**config.mk**
```make
export PLATFORM = ihp-sg13g2
export DESIGN_NAME = fwd_scoreboard
export DESIGN_NICKNAME = d
export VERILOG_FILES = /design/src/rtl/fwd_scoreboard.sv
export SDC_FILE = /design/constraint.sdc
export NUM_CORES = 1
export LEC_CHECK = 0
export BUFFER_PORTS_ARGS = -buffer_cell sg13g2_buf_2
export CORE_MARGIN = 20
export CORE_UTILIZATION = 40
export CTS_BUF_LIST = sg13g2_buf_8
export DETAILED_ROUTE_END_ITERATION = 10
export SLEW_MARGIN = 10
export SYNTH_ARGS = -nofsm -noshare
export SYNTH_HDL_FRONTEND = slang
export SYNTH_SLANG_ARGS = --single-unit
export TNS_END_PERCENT = 10
```
**constraint.sdc**
```tcl
create_clock -name clk -period 3.6 [get_ports clk]
set_input_delay 0.18 -clock clk [delete_from_list [all_inputs] [get_ports clk]]
set_output_delay 0.18 -clock clk [all_outputs]
set_load 0.05 [all_outputs]
```
**src/rtl/fwd_scoreboard.sv**
```systemverilog
// Register scoreboard for variable-latency producers.
// Decides, per ID source operand, bypass-bus forward, writeback forward or stall.
module fwd_scoreboard #(
   parameter int NREG   = 32,
   parameter int AW     = 5,
   parameter int MAXLAT = 7,
   parameter int LW     = 3,
   parameter int UW     = 2
) (
   input  logic            clk,
   input  logic            rst_n,
   input  logic            issue_valid,
   input  logic [AW-1:0]   issue_rs,
   input  logic [AW-1:0]   issue_rt,
   input  logic            issue_uses_rs,
   input  logic            issue_uses_rt,
   input  logic            issue_regwr,
   input  logic [AW-1:0]   issue_rd,
   input  logic [LW-1:0]   issue_lat,
   input  logic [UW-1:0]   issue_unit,
   input  logic            flush,
   input  logic            wb_valid,
   input  logic [AW-1:0]   wb_rd,
   output logic            stall,
   output logic            rs_fwd_en,
   output logic [UW-1:0]   rs_fwd_unit,
   output logic            rs_fwd_wb,
   output logic            rt_fwd_en,
   output logic [UW-1:0]   rt_fwd_unit,
   output logic            rt_fwd_wb,
   output logic [NREG-1:0] busy_vec,
   output logic [AW:0]     busy_count
);

   typedef struct packed {
      logic          raw;
      logic          fwd_en;
      logic          fwd_wb;
      logic [UW-1:0] unit;
   } src_res_t;

   logic [NREG-1:0] busy_q, busy_d;
   logic [LW-1:0]   cnt_q  [NREG];
   logic [LW-1:0]   cnt_d  [NREG];
   logic [UW-1:0]   unit_q [NREG];
   logic [UW-1:0]   unit_d [NREG];
   logic [AW:0]     count_q, count_d;

   src_res_t        rs_res, rt_res;
   logic            waw, acc;
   logic [LW-1:0]   lat_sat;

   // Writeback hit outranks the bypass bus: the scoreboard entry is stale that cycle.
   function automatic src_res_t eval_src(input logic [AW-1:0] s, input logic uses);
      src_res_t r;
      r = '0;
      if (uses && s != '0) begin
         if (wb_valid && wb_rd == s) begin
            r.fwd_wb = 1'b1;
         end else if (busy_q[s] && cnt_q[s] == '0) begin
            r.fwd_en = 1'b1;
            r.unit   = unit_q[s];
         end else if (busy_q[s]) begin
            r.raw = 1'b1;
         end
      end
      return r;
   endfunction

   always_comb begin
      rs_res = eval_src(issue_rs, issue_uses_rs);
      rt_res = eval_src(issue_rt, issue_uses_rt);
      waw    = issue_regwr && issue_rd != '0 && busy_q[issue_rd] &&
               !(wb_valid && wb_rd == issue_rd);
      stall  = issue_valid && (rs_res.raw || rt_res.raw || waw);
      acc    = issue_valid && !stall && !flush;
      lat_sat = (int'(issue_lat) > MAXLAT) ? LW'(MAXLAT) : issue_lat;
   end

   assign rs_fwd_en   = rs_res.fwd_en;
   assign rs_fwd_unit = rs_res.unit;
   assign rs_fwd_wb   = rs_res.fwd_wb;
   assign rt_fwd_en   = rt_res.fwd_en;
   assign rt_fwd_unit = rt_res.unit;
   assign rt_fwd_wb   = rt_res.fwd_wb;

   // Later assignments win: countdown, then writeback clear, then new issue.
   always_comb begin
      busy_d = busy_q;
      cnt_d  = cnt_q;
      unit_d = unit_q;
      for (int unsigned i = 0; i < NREG; i++) begin
         if (busy_q[i] && cnt_q[i] != '0) cnt_d[i] = cnt_q[i] - LW'(1);
      end
      if (wb_valid && wb_rd != '0) begin
         busy_d[wb_rd] = 1'b0;
         cnt_d[wb_rd]  = '0;
      end
      if (acc && issue_regwr && issue_rd != '0) begin
         busy_d[issue_rd] = 1'b1;
         cnt_d[issue_rd]  = lat_sat;
         unit_d[issue_rd] = issue_unit;
      end
      busy_d[0] = 1'b0;
      count_d = '0;
      for (int unsigned i = 0; i < NREG; i++) begin
         count_d = count_d + (AW+1)'(busy_d[i]);
      end
   end

   always_ff @(posedge clk or negedge rst_n) begin
      if (!rst_n) begin
         busy_q  <= '0;
         count_q <= '0;
         for (int unsigned i = 0; i < NREG; i++) begin
            cnt_q[i]  <= '0;
            unit_q[i] <= '0;
         end
      end else begin
         busy_q  <= busy_d;
         count_q <= count_d;
         cnt_q   <= cnt_d;
         unit_q  <= unit_d;
      end
   end

   assign busy_vec   = busy_q;
   assign busy_count = count_q;

endmodule

```
==> metrics.md <==
| Metric | Value |
|---|---|
| CP max stage delay | 0.21 ns |
| Critical Path Source Type | register |
| Crit path required time | 3.77 ns |
| Drt wl/cell | 35.4 um |
| Sequential cell area fraction in the yosys report | 35.7% |
| Clk Latency, worst-skew pair | 0.32 ns |
| Total Wirelength | 70300 um |
| Fillers | 3871 |
| Worst Setup End Kind | register |
| Period utilization | 118% |
| H-tree depth | 5 |
| Std cell rows | 67 |
| Cell Count Post-Placement | 1843 |
| CP Class | register to register |
| Min-Delay Path Class | input pin to register |
| Via density | 6.97 |
| Final ANT Viol Nets | 0 |
| Setup violators final | 5 |
| Core area | 0.0647 mm^2 |
| Yosys warning total | 1 |
| Port bufs | 77 |
| DRT Pass-1 Iters | 5 |
| First-pass GRT wire length | 99400 um |
| Top Usage Layer GRT | Metal2 |
| Die Area | 0.0876 mm^2 |
| Initial antenna violation count | 0 |
| Fin worst setup slack | -0.630 ns |
| Antenna cells | 0 |
| Most used cell, CP | buf_1 |
| VDD IR-drop max | 0.00492 V |
| Via count | 13900 |
| Worst EP arrival | 4.40 ns |
| Post-Syn Instances | 1690 |
| GPL Wtd Cong | 0.554 |
| Total CTS buffers | 49 |
| Cell Count, Final, Fillers Out | 1989 |
| Clock Pin Slew Worst Setup and Hold Paths | 0.03 ns |
| I/O pin cnt | 80 |
| Wire length on Metal3 | 31500 um |
| Maximum clock frequency | 236 MHz |
| Fin. Hold Viols | 0 |
| TAP cells | 0 |
| Num Clock Sinks | 191 |
| Total track usage | 9.96% |
| Grt Metal3 use | 16.4% |
| Metal4 Wirelength | 5560 um |
| Post-route minimum period | 4.23 ns |
| Leak | 2380 nW |
| HPWL after DPL | 55400 um |
| Most used DFF post-synth | dfrbpq_1 |
| Synth area leaders | dfrbpq_1 36%, mux4_1 8.0%, mux2_1 7.8% |
| Metal2 Wirelength | 33100 um |
| Area Growth Syn to Fin | 11.2% |
| PD cells | 277 mW/mm^2 |
| Metal4 Use GR | 0.652% |
| Initial Util | 40.5% |
| GR Util Metal2 | 23.5% |
| Distinct cells, synth | 42 |
| Largest net degree at the start of global routing | 17 |
| Status | finished, violations left |
| Post-Syn Area per Cell | 15.5 um^2 |
| # nets final | 2023 |
| Failing checks | max-fanout violations, negative setup slack |
| #FFs+latches synth | 191 |
| Grt ovf | 0 |
| Vias in the first global route | 12900 |
| Max-fanout violation count | 1 |
| Max-cap violations | 0 |
| Cts hold-fix bufs | 0 |
| CP Max Fanout | 4 |
| Initial DRC count | 1065 |
| Clock Tree Root | buf_8 |
| Share of layout cells above drive strength 1 | 13.5% |
| Clock skew | 0.0100 ns |
| Yosys top cell by area | dfrbpq_1 |
| Worst Max-Slew Pin Slew | 0.630 ns |
| RSZ-0062 raised after global routing | true |
| Worst slack, placed | -0.215 ns |
| Worst-case clock buffer depth | 3 |
| Slowest CP cell | dfrbpq_2 |
| Die width | 296 um |
| Chip Height | 296 um |
| Top cell type's share of synthesized area | 35.7% |
| Mapped Area | 0.0262 mm^2 |
| Max Transition Viols Final | 0 |
| Max-slew headroom | 74.9% |
| CTS tree | done |
| DRC viols | 0 |
## layer usage
layer | part of all wire [%] | vias up
Metal5 | 0.28 | -
Metal3 | 45 | 742
Metal2 | 47 | 6459
Metal4 | 7.9 | 25
Metal1 | - | 6630
## cell usage in the layout, fill, tap and decap left out, types with 4 or more instances in the layout
master    synthesis  final
buf_1           120    351
o21ai_1         197    197
dfrbpq_1        191    164
nand2_1         152    151
nor2_1          116    116
mux2_1          113    112
buf_2            56    106
nor3_1           91     85
buf_8            19     61
nand2b_1         58     57
a21oi_1          60     57
inv_1            55     55
mux4_1           55     55
nand3_1          47     47
a21o_1           42     42
xnor2_1          39     39
nor2b_1          34     33
dfrbpq_2          0     27
nor3_2           19     25
xor2_1           22     22
a22oi_1          21     21
and2_1           19     19
a221oi_1         19     19
or2_1            18     18
nor4_1           16     13
nand4_1          13     13
nand3b_1         12     12
a21oi_2           6      9
and3_1            8      8
nor4_2            4      7
buf_4            34      7
or3_1             6      6
inv_2             5      6
nor2_2            5      5
nor2b_2           4      5
and4_1            4      4
## power breakdown
part | switching [mW] | internal (mW)
registers | 0.287 | 3.45
clock network | 0.637 | 0.999
logic | 1.42 | 1.28
total | 2.34 | 5.73
## Yosys cell counts (21+ instances only)
master    count
dfrbpq_1    191
nor3_1       91
buf_2        56
buf_1       120
xor2_1       22
o21ai_1     197
nor2_1      116
mux4_1       55
nand2b_1     58
a22oi_1      21
buf_4        34
inv_1        55
a21o_1       42
nand3_1      47
a21oi_1      60
nor2b_1      34
mux2_1      113
xnor2_1      39
nand2_1     152
## critical path, delay by kind of cell (launching register included)
family | cells | cell delay [ns]
buffers and inverters | 43 | 3.46
AND/OR/NAND/NOR | 3 | 0.34
AO/OA/AOI/OAI | 1 | 0.09
flip-flops | 1 | 0.21
## path summary, 6_finish.rpt
path / start / end / slack [ns] / depth (start not counted)
max: cnt_q[6]$_DFF_PN0_ / cnt_q[6]$_DFF_PN0_ / -0.63 / 47
min: issue_unit[0] / unit_q[32]$_DFFE_PN0P_ / 0.1 / 2
max reg2reg: cnt_q[6]$_DFF_PN0_ / cnt_q[6]$_DFF_PN0_ / -0.63 / 47
min reg2reg: unit_q[10]$_DFFE_PN0P_ / unit_q[10]$_DFFE_PN0P_ / 0.33 / 1
max in group asynchronous: rst_n / unit_q[33]$_DFFE_PN0P_ / 2.43 / 5
min in group asynchronous: rst_n / unit_q[27]$_DFFE_PN0P_ / 0.15 / 1
## kinds of logic after synthesis
logic type	after synthesis	synth area share, %
AO/OA/AOI/OAI	345	13.2
XOR/XNOR	61	3.38
buffers and inverters	291	10.2
flip-flops	191	35.7
multiplexers	169	15.9
other	1	0.0277
AND/OR/NAND/NOR	632	21.6
## stage by stage
stage / instance area, um^2 / total power, mW / setup TNS [ns] / utilization [%] / hold WS [ns]
floorplan: 26200 / 5.56 / 0 / - / 0.277
global placement: 27100 / 6.10 / -0.168 / 41.9 / 0.307
detailed placement: 27100 / 6.17 / -0.497 / 41.9 / 0.317
CTS: 28500 / 7.83 / 0 / 44.0 / 0.0609
global route: 29100 / 8.39 / -1.95 / 45.1 / 0.0645
finish: 29100 / 8.07 / -0.783 / 45.1 / 0.0954
## state kept, by name (all words and copies together), names as in the netlist
register,flops
cnt_q,93
busy_count,5
unit_q,62
busy_vec,31
## timing repair
action | 4_1_cts | 5_1_grt
endpoints found under the setup margin | 3 | 4
pin swaps | 19 | 43
resized for setup | 20 | 35
cloned | 0 | 0
setup buffers | 20 | 76
## layout make-up
cell class	instances	area, um^2	area share (%)
sequential	191	9410	32.3
tie	2	14.5	0.0498
clock inverter	1	5.44	0.0187
multi-input combinational	1207	14300	49.0
timing repair buffer	477	3940	13.5
clock buffer	49	1160	3.97
inverter	62	359	1.23
(Power assumes the default switching activity.)
